--- config.mk ---
export PLATFORM = ihp-sg13g2
export DESIGN_NAME = route12_demux
export DESIGN_NICKNAME = d
export VERILOG_FILES = /design/src/rtl/mips_route_pkg.sv /design/src/rtl/route12_demux_fifo2.sv /design/src/rtl/route12_demux.sv
export SDC_FILE = /design/constraint.sdc
export NUM_CORES = 1
export LEC_CHECK = 0
export BUFFER_PORTS_ARGS = -buffer_cell sg13g2_buf_4
export CELL_PAD_IN_SITES_DETAIL_PLACEMENT = 0
export CELL_PAD_IN_SITES_GLOBAL_PLACEMENT = 2
export CORE_MARGIN = 25
export CORE_UTILIZATION = 38
export CTS_BUF_LIST = sg13g2_buf_8
export CTS_CLUSTER_SIZE = 4
export DETAILED_ROUTE_END_ITERATION = 10
export PLACE_DENSITY = 0.86
export SLEW_MARGIN = 20
export SYNTH_ARGS = -nofsm -noshare
export SYNTH_HDL_FRONTEND = slang
export SYNTH_SLANG_ARGS = --single-unit
--- constraint.sdc ---
create_clock -name clk -period 1 [get_ports clk]
set_input_delay 0.15 -clock clk [delete_from_list [all_inputs] [get_ports clk]]
set_output_delay 0.15 -clock clk [all_outputs]
set_load 0.02 [all_outputs]
--- src/rtl/mips_route_pkg.sv ---
// ============================================================================
// mips_route_pkg : occupancy encodings shared by the route12 demux slice
// Revision: 1.0
// ============================================================================
`default_nettype none

package mips_route_pkg;

  localparam int c_depth = 2;

  typedef enum logic [1:0] {
    EMPTY = 2'd0,
    ONE   = 2'd1,
    FULL  = 2'd2
  } occ_e;

endpackage

`default_nettype wire

--- src/rtl/route12_demux_fifo2.sv ---
// ============================================================================
// fifo2 : two-slot per-destination buffer with wrapping pointers and count
// Revision: 1.0
// ============================================================================
`default_nettype none

module fifo2
  import mips_route_pkg::*;
#(
  parameter int WIDTH = 12
) (
  input  logic             clk,
  input  logic             reset,
  input  logic             push,
  input  logic [WIDTH-1:0] push_data,
  input  logic             pop,
  output logic             valid,
  output logic [WIDTH-1:0] data,
  output logic [1:0]       count
);

  logic [WIDTH-1:0] r_slot [2];
  logic             r_wptr;
  logic             r_rptr;
  occ_e             r_state;
  occ_e             w_state_nxt;
  logic             w_do_push;
  logic             w_do_pop;

  // Guard locally so a stray push into FULL or pop from EMPTY cannot corrupt state.
  assign w_do_push = push && (r_state != FULL);
  assign w_do_pop  = pop && (r_state != EMPTY);

  always_comb begin
    w_state_nxt = r_state;
    case (r_state)
      EMPTY: if (w_do_push) w_state_nxt = ONE;
      ONE: begin
        if (w_do_push && !w_do_pop)      w_state_nxt = FULL;
        else if (!w_do_push && w_do_pop) w_state_nxt = EMPTY;
      end
      FULL:    if (w_do_pop) w_state_nxt = ONE;
      default: w_state_nxt = EMPTY;
    endcase
  end

  always_ff @(posedge clk) begin
    if (reset) begin
      r_state <= EMPTY;
      r_wptr  <= 1'b0;
      r_rptr  <= 1'b0;
    end else begin
      r_state <= w_state_nxt;
      if (w_do_push) r_wptr <= ~r_wptr;
      if (w_do_pop)  r_rptr <= ~r_rptr;
    end
  end

  // Data slots carry no reset; contents are meaningless while valid is low.
  always_ff @(posedge clk) begin
    if (w_do_push && !reset) r_slot[r_wptr] <= push_data;
  end

  assign valid = (r_state != EMPTY);
  assign data  = r_slot[r_rptr];
  assign count = r_state;

endmodule

`default_nettype wire

--- src/rtl/route12_demux.sv ---
// ============================================================================
// route12_demux : 1-to-2 stream demux steering each word into a 2-deep buffer
// Revision: 1.0
// ============================================================================
`default_nettype none

module route12_demux
  import mips_route_pkg::*;
#(
  parameter int WIDTH = 12,
  parameter int DEPTH = 2
) (
  input  logic             clk,
  input  logic             reset,
  input  logic             in_valid,
  output logic             in_ready,
  input  logic             in_sel,
  input  logic [WIDTH-1:0] in_data,
  output logic             out0_valid,
  input  logic             out0_ready,
  output logic [WIDTH-1:0] out0_data,
  output logic [1:0]       out0_count,
  output logic             out1_valid,
  input  logic             out1_ready,
  output logic [WIDTH-1:0] out1_data,
  output logic [1:0]       out1_count
);

  generate
    if (DEPTH != c_depth) begin : g_bad_depth
      $error("route12_demux supports DEPTH=2 only");
    end
  endgenerate

  logic w_push0;
  logic w_push1;

  // Ready looks only at the selected buffer's occupancy, never at downstream ready.
  assign in_ready = in_sel ? (out1_count != FULL) : (out0_count != FULL);
  assign w_push0  = in_valid && in_ready && !in_sel;
  assign w_push1  = in_valid && in_ready && in_sel;

  fifo2 #(.WIDTH(WIDTH)) u_fifo0 (
    .clk       (clk),
    .reset     (reset),
    .push      (w_push0),
    .push_data (in_data),
    .pop       (out0_ready),
    .valid     (out0_valid),
    .data      (out0_data),
    .count     (out0_count)
  );

  fifo2 #(.WIDTH(WIDTH)) u_fifo1 (
    .clk       (clk),
    .reset     (reset),
    .push      (w_push1),
    .push_data (in_data),
    .pop       (out1_ready),
    .valid     (out1_valid),
    .data      (out1_data),
    .count     (out1_count)
  );

endmodule

`default_nettype wire
## Yosys cells after proc, flatten, opt, wreduce, memory -nomap -nowiden

Memory sizes are Yosys's and may differ from the RTL's. A register that Yosys moved wholly into a read port is not among the register bits.
Index checks and enable logic that the tools add are counted.

- Bits in registers: 8
- Bits in writable memories: 48
- Input bits: 18
- Output and inout port bits: 31
- Memories kept: 2

Memory list:

| memory | depth | bits a word | rd ports | clocked after Yosys merged registers in | wr ports | RTL line | source |
|---|---|---|---|---|---|---|---|
| u_fifo0.r_slot | 2 | 12 | 1 | 1 | 1 | route12_demux_fifo2.sv:22 | `logic [WIDTH-1:0] r_slot [2];` |
| u_fifo1.r_slot | 2 | 12 | 1 | 1 | 1 | route12_demux_fifo2.sv:22 |  |

- Equal/unequal tests: 12
- Multiplexer cells: 19
- Bitwise logic cells: 4
- Reduce and logical (&&, ||, !) cells: 25

Operators by type and width:

| kind | count |
|---|---|
| $mux 2 | 8 |
| $logic_and 1x1->1 | 13 |
| $pmux 2 s3 | 2 |
| $mux 1 | 9 |
| $ne 2x1->1 const B | 4 |
| $logic_not 1->1 | 6 |
| $ne 3x1->1 const B | 2 |
| $reduce_and 3->1 | 2 |
| $eq 2x1->1 const B | 2 |
| $eq 2x2->1 const B | 2 |
| $logic_not 2->1 | 2 |
| $ne 2x2->1 const B | 2 |
| $not 1->1 | 4 |
| $reduce_bool 2->1 | 2 |

## Longest topological paths before layout

Gate-level depths: netlist of run 1.

- Word-level depth: 10
- Mapped depth: 4
- Gate-level depth less buffers: 3

## Hierarchy

A second synthesis of run 1 with hierarchy kept.

- Cells, all modules: 194
- Area total of the unflattened synthesis: 4762.8 um2

By module, submodules not included:

| module | times used | cells each | area each (um2) | sequential area each (um2) |
|---|---|---|---|---|
| fifo2 | 2 | 94 | 2347.8 | 1420.7 |
| route12_demux | 1 | 6 | 67.1 | 0.0 |

## Worst setup path after synthesis of run 1

Ideal clock, no wire load.

- Path type: register -> register
- Start point: register u_fifo1.r_state[1] (netlist: u_fifo1.count[1])
- End point: memory u_fifo1.r_slot[0][10]
- Setup time: 122 ps
- Arrival: 871 ps
- Required time: 878 ps
- Path slack: 7 ps
- Stages on the path, launching flop included: 5
- Cells stage by stage: dfrbpq_1 -> nor2b_2 -> nor4_2 -> buf_8 -> mux2_1

- Word-level cells in the longest chain between the ends: 8

Ends and longest elaborated chain:

| item | RTL line | source |
|---|---|---|
| start, declared | route12_demux_fifo2.sv:25 | `occ_e r_state;` |
| start signal, assigned | route12_demux_fifo2.sv:53 | `r_state <= w_state_nxt;` |
| $ne 2x2->1 (*) | route12_demux_fifo2.sv:31, route12_demux.sv:39 |  |
| $mux 1 | route12_demux.sv:39 | `assign in_ready = in_sel ? (out1_count != FULL) : (out0_count != FULL);` |
| $logic_and 1x1->1 (2 in series) | route12_demux.sv:41 | `assign w_push1 = in_valid && in_ready && in_sel;` |
| $logic_and 1x1->1 (*) | route12_demux_fifo2.sv:31 | `assign w_do_push = push && (r_state != FULL);` |
| $logic_and 1x1->1 (*) | route12_demux_fifo2.sv:61 | `if (w_do_push && !reset) r_slot[r_wptr] <= push_data;` |
| $mux 1 (*) | route12_demux_fifo2.sv:61 |  |
| $mux 1 (not written as such) (*) | route12_demux_fifo2.sv:61 |  |
| end, declared | route12_demux_fifo2.sv:22 |  |

Mark *: on every way between the ends. The rest lies on a longest branch, timed or not.

## Worst setup path after layout of run 1

- Start point: register u_fifo1.r_state[0] (netlist: u_fifo1.count[0])
- End point: output port in_ready

- Word-level cells in the longest chain between the ends: 2

Ends and longest elaborated chain:

| item | RTL line | source |
|---|---|---|
| $ne 2x2->1 | route12_demux.sv:39 |  |
| $mux 1 | route12_demux.sv:39 |  |
| end, declared | route12_demux.sv:16 | `output logic in_ready,` |

Every way passes these cells.

==> results.toml, run 1 <==
[outcome]
outcome = "finished with violations"
violations = "max-fanout violations"

[routing]
vias = 1708
detail-route-antenna-nets = 0
vias_per_cell = 5.05
route.detailed.drc = 0
drtPass1Iterations = 4
wl_um = 8310
drt_iter0_markers = 59
wl_per_cell_um = 24.6

[timing]
fin_crit_ns = 0.964
rsz0062_at_grt = "yes"
layout_setup_ws_ns = 0.0357
fin_crit_sh_pct = 96.4
fmax_ghz = 1.04
finalClockSkew_ns = 0.00438
max_slew_margin_pct = 92.4
drv_fanout = 1
finalSetupTns_ns = 0
finalHoldViolations = 0
tightest_slew_ns = 0.192
finalSetupViolCount = 0
slew_violations = 0

[cts]
clk_pin_slew_ns = 0.03
cts-buffers-inserted = 17
cts.path.max_buffers = 2
cts_tree = "built"
clock_latency_ns = 0.22
cts_htree_levels = 4
hold_buffers = 0
ctsRootBufferMaster = "buf_8"
cts_sinks = 58

[final_layout]
mostFrequentLayoutCell = "mux2_1"
finalNonFillerCells = 338
register_area_mm2 = 0.00285
diodes = 0
multi_input_area_mm2 = 0.00178
final_net_count = 352
layout-drive-gt1-share_pct = 26.9
syn_to_final_growth_pct = 37.1
filler_cell_count = 669
final_util_pct = 53.6
layout_common_cells = "72 x mux2_1, 58 x tiehi, 54 x dfrbpq_1"

[global_routing]
grt-ovfl-total = 0
grt_pass1_vias = 1833
grt_max_degree = 17
grt_use_total_pct = 4.56
grt_pass1_wl_um = 12500
antenna_found_initial = 0

[critical_path]
critPathLaunch = "u_fifo1.count[0]"
r2r_end = "u_fifo1.r_slot[0][9]"
start_kind = "flip-flop"
cp_data_required_time_ns = 0.85
reg2reg_slack_ns = 0.06
r2r_cells = 4
worst_setup_path_end_kind = "primary output"
arrival_ns = 0.81
critical_path_peak_fanout = 2
r2r-start = "u_fifo1.count[1]"
worst-setup-path-type = "flip-flop to primary output"

[yosys]
ys_seq_elements = 58
ys.flop_type = "dfrbpq_1"
synth-seq-area-share_pct = 59.6
synth.avg_cell_area_um2 = 25.1
synth_top_area_share_pct = 59.6
netlist_instances = 190
ys.warnings.count = 1
ys_top_cells_by_area = "dfrbpq_1 60%, mux2_1 27%, buf_8 1.5%"
ys_types = 28
netlist_area_mm2 = 0.00477
yosys.area.top_type = "dfrbpq_1"

[die]
die_area_mm2 = 0.0262
io_pins = 49
tap_cells = 0
start_util_pct = 39.1
die_y_um = 162
core_mm2 = 0.0122
num_rows = 29
die_x_um = 162

[placed_design]
gp_congestion = 0.511
pre_cts_slack_ns = -0.0228
placedCellCount = 308
io_buffers = 48
hpwl_um = 6410

[power]
power_density_mw_per_mm2 = 1060
p_total_w = 0.00691
p_leak_nw = 400
ir_drop_mv = 6.47

[min_path]
holdPathEnd = "u_fifo0.count[1]"
whs_path_depth = 3
hold_class = "input port to flip-flop"
hp-start = "out0_ready"

[flow_run]
maxCapViolations = 0
[flip-flops by register name, summed over array words and instances, names as in the netlist, named ones only]
name,cells
u_fifo0.count,2
u_fifo1.count,2
u_fifo0.r_wptr,1
u_fifo0.r_slot,24
u_fifo0.r_rptr,1
u_fifo1.r_rptr,1
u_fifo1.r_wptr,1
u_fifo1.r_slot,24
[routing by layer]
metal / wire length (um) / share of wire (%) / track usage, % / up-vias
Metal1: - / - / - / 961
Metal2: 4140 / 50 / 10.2 / 745
Metal3: 4160 / 50 / 8.20 / 2
Metal4: 1 / 0.012 / 0 / 0
Metal5: 0 / 0 / 0 / -
[metrics by stage]
step	hold WS, ns	area, um2
2_1_floorplan	0.260	5180
3_3_place_gp	0.308	5970
3_5_place_dp	0.310	5970
4_1_cts	0.110	6440
5_1_grt	0.106	6540
6_report	0.123	6540
[power breakdown]
group	internal, W	switching, W
Sequential	0.00376	0.000155
Combinational	0.000651	0.000420
Clock	0.00125	0.000675
Total	0.00566	0.00125
[worst max path at each step]
stage,to,slack [ns],cells past startpoint
after floorplan,u_fifo1.r_slot[0][10],0.007,4
after global placement,u_fifo0.r_slot[1][4],0.01,5
after detailed placement,u_fifo0.r_slot[1][8],-0.02,5
after CTS,out1_data[10],0.003,3
after global routing,in_ready,-0.01,5
final,in_ready,0.04,5
[cells by family after synthesis]
group | after synthesis | synth area share [%]
DFF | 58 | 59.6
and+or+nand+nor | 31 | 6.74
AOI/OAI and AO/OA | 12 | 2.47
other | 1 | 0.152
buffers and inverters | 14 | 3.04
xor gates and xnor gates | 2 | 0.609
muxes | 72 | 27.4
[cell usage after synthesis, drive strengths merged (3+ instances only)]
| cell | count |
|---|---|
| nor2 | 5 |
| o21ai | 3 |
| nand2 | 4 |
| dfrbpq | 58 |
| mux2 | 72 |
| a21oi | 7 |
| nand2b | 3 |
| buf | 7 |
| nor3 | 3 |
| inv | 7 |
| nor2b | 4 |
| nor4 | 4 |
[layout make-up]
cell class	count	area share [%]
multi-input cells	117	27.3
clock inverters	6	0.500
clock buffers	17	6.13
flip-flops and latches	58	43.6
repair buffers	75	15.5
inverters	7	0.583
tie cells	58	6.44
[critical path, cell delays in order, from the launching register on]
cell and delay, ns:
dfrbpq_2 0.19, buf_8 0.07, nand2b_1 0.11, nor2_2 0.08, a21oi_2 0.04, buf_8 0.09
[what timing repair did]
action                     CTS  global route
gates resized for setup      7             8
setup buffers                0             7
setup endpoints to repair   19            31
pin swaps                    0             2
Note: power is estimated with default switching activity, not from simulation.
==> run 2, diff against run 1 <==
==> constraint.sdc (replaced) <==
create_clock -name clk -period 1 [get_ports clk]
set_input_delay 0.1 -clock clk [delete_from_list [all_inputs] [get_ports clk]]
set_output_delay 0.1 -clock clk [all_outputs]
set_load 0.02 [all_outputs]
==> run 2 against run 1 <==
- the flow still finishes with violations (max-fanout violations)
- setup slack better by 0.029 ns
- count of clock-buffer cells in the layout unchanged
- combinational power about the same
- sequential cell count stayed put
- power shrank 0.15%
- core utilization decreased by 0.97 points
- sequential share of layout area up 0.74 points
==> results.toml, run 2 (same netlist as run 1, synthesis figures left out) <==
[timing]
fmax_ghz = 1.07
fin_crit_sh_pct = 93.5
max_slew_margin_pct = 92.4
drv_fanout = 1
fin_crit_ns = 0.935
finalClockSkew_ns = 0.00192
tightest_slew_ns = 0.190
finalHoldViolations = 0
finalSetupViolCount = 0
slew_violations = 0

[global_routing]
grt_use_total_pct = 4.62
antenna_found_initial = 0
grt_max_degree = 17
grt_pass1_vias = 1923
grt-ovfl-total = 0
grt_pass1_wl_um = 12800

[placed_design]
placedCellCount = 304
io_buffers = 48
hpwl_um = 6360
gp_congestion = 0.498
place_area_mm2 = 0.00595

[cts]
cts_tree = "built"
clock_latency_ns = 0.22
cts_htree_levels = 4
cts_sinks = 58
ctsRootBufferMaster = "buf_8"
cts.path.max_buffers = 2
clk_pin_slew_ns = 0.03
cts-buffers-inserted = 17

[outcome]
outcome = "finished with violations"
violations = "max-fanout violations"

[final_layout]
reg_top3 = "u_fifo0.r_slot: 24 flops, u_fifo1.r_slot: 24 flops"
layout_common_cells = "72 x mux2_1, 58 x tiehi, 56 x dfrbpq_1"
syn_to_final_growth_pct = 34.6
fin_area_mm2 = 0.00642
diodes = 0
final_net_count = 341
mostFrequentLayoutCell = "mux2_1"
finalNonFillerCells = 327
layout-drive-gt1-share_pct = 25.4

[die]
start_util_pct = 39.1
die_x_um = 162
num_rows = 29
io_pins = 49
core_mm2 = 0.0122
die_area_mm2 = 0.0262
tap_cells = 0
die_y_um = 162

[power]
p_leak_nw = 404
power_density_mw_per_mm2 = 1080
p_total_w = 0.00690
ir_drop_mv = 21.5

[critical_path]
critPathBufInv = 1
cp_data_required_time_ns = 1.10
arrival_ns = 1.04
reg2reg_slack_ns = 0.06
worst_setup_path_end_kind = "flip-flop"
start_kind = "flip-flop"
crit_family = "simple AND/OR/NAND/NOR gates"
cp_cell_sequence = "nor2b_1 > or4_1 > buf_4 > mux2_1"
worst-setup-path-type = "flip-flop to flip-flop"
max_stage_delay_ns = 0.18
critical_path_peak_fanout = 5
slowest_stage = "nor2b_1"

[flow_run]
maxCapViolations = 0

[routing]
detail-route-antenna-nets = 0
vias = 1644
vias_per_cell = 5.03
wl_per_cell_um = 25.3
drtPass1Iterations = 4
drt_iter0_markers = 53
wl_um = 8280
route.detailed.drc = 0

[min_path]
hold_class = "input port to flip-flop"
run 2: changes by cell type in the layout (fill, tap and decap cells not counted), sizes merged:
cell and change:
buf -11
run 2: worst paths after layout:
check	start	end	cells after the start
setup reg to reg	u_fifo0.count[1]	u_fifo0.r_slot[0][7]	4
hold / removal	reset	u_fifo1.count[0]	2
hold reg to reg	u_fifo0.r_slot[0][3]	u_fifo0.r_slot[0][3]	1
setup / recovery	u_fifo0.count[1]	u_fifo0.r_slot[0][7]	4
run 2: worst register-to-register path, stage delays in order (launching register included):
cell and delay, ns:
dfrbpq_1 0.17, nor2b_1 0.18, or4_1 0.17, buf_4 0.13
mux2_1 0.16
run 2: area by class of cell:
type	count	area, um2
fillers	685	5790
flip-flops and latches	58	2840
multi-input cells	117	1780
repair buffers	64	898
tie cells	58	421
clock buffers	17	401
inverters	7	38.1
clock inverters	6	32.7
run 2: stage by stage:
step                      hold slack, ns  util [%]  setup TNS [ns]  setup WS (ns)
after CTS                         0.0185      52.3               0         0.0131
after detailed placement           0.254      48.7               0         0.0346
after floorplan                    0.210         -               0        0.00694
after global routing              0.0136      52.6        -0.00538       -0.00538
after global placement             0.256      48.7               0         0.0299
final                             0.0264      52.6               0         0.0647
run 2: per-layer routing:
layer,vias up,GRT usage (%),wire (um)
Metal2,696,10.6,4210
Metal1,939,-,-
Metal4,0,0,46
Metal3,9,8.14,4020
Metal5,-,0,0
run 2: where the power goes:
group / switching [W] / internal (W) / total [W]
combinational: 0.000417 / 0.000642 / 0.00106
sequential: 0.000155 / 0.00376 / 0.00392
clock: 0.000677 / 0.00125 / 0.00193
total: 0.00125 / 0.00565 / 0.00690
run 2: timing repair:
action / 4_1_cts / 5_1_grt
hold buffers: 0 / 0
endpoints found under the setup margin: 12 / 1
setup buffers: 0 / 0
gates resized for setup: 3 / 5
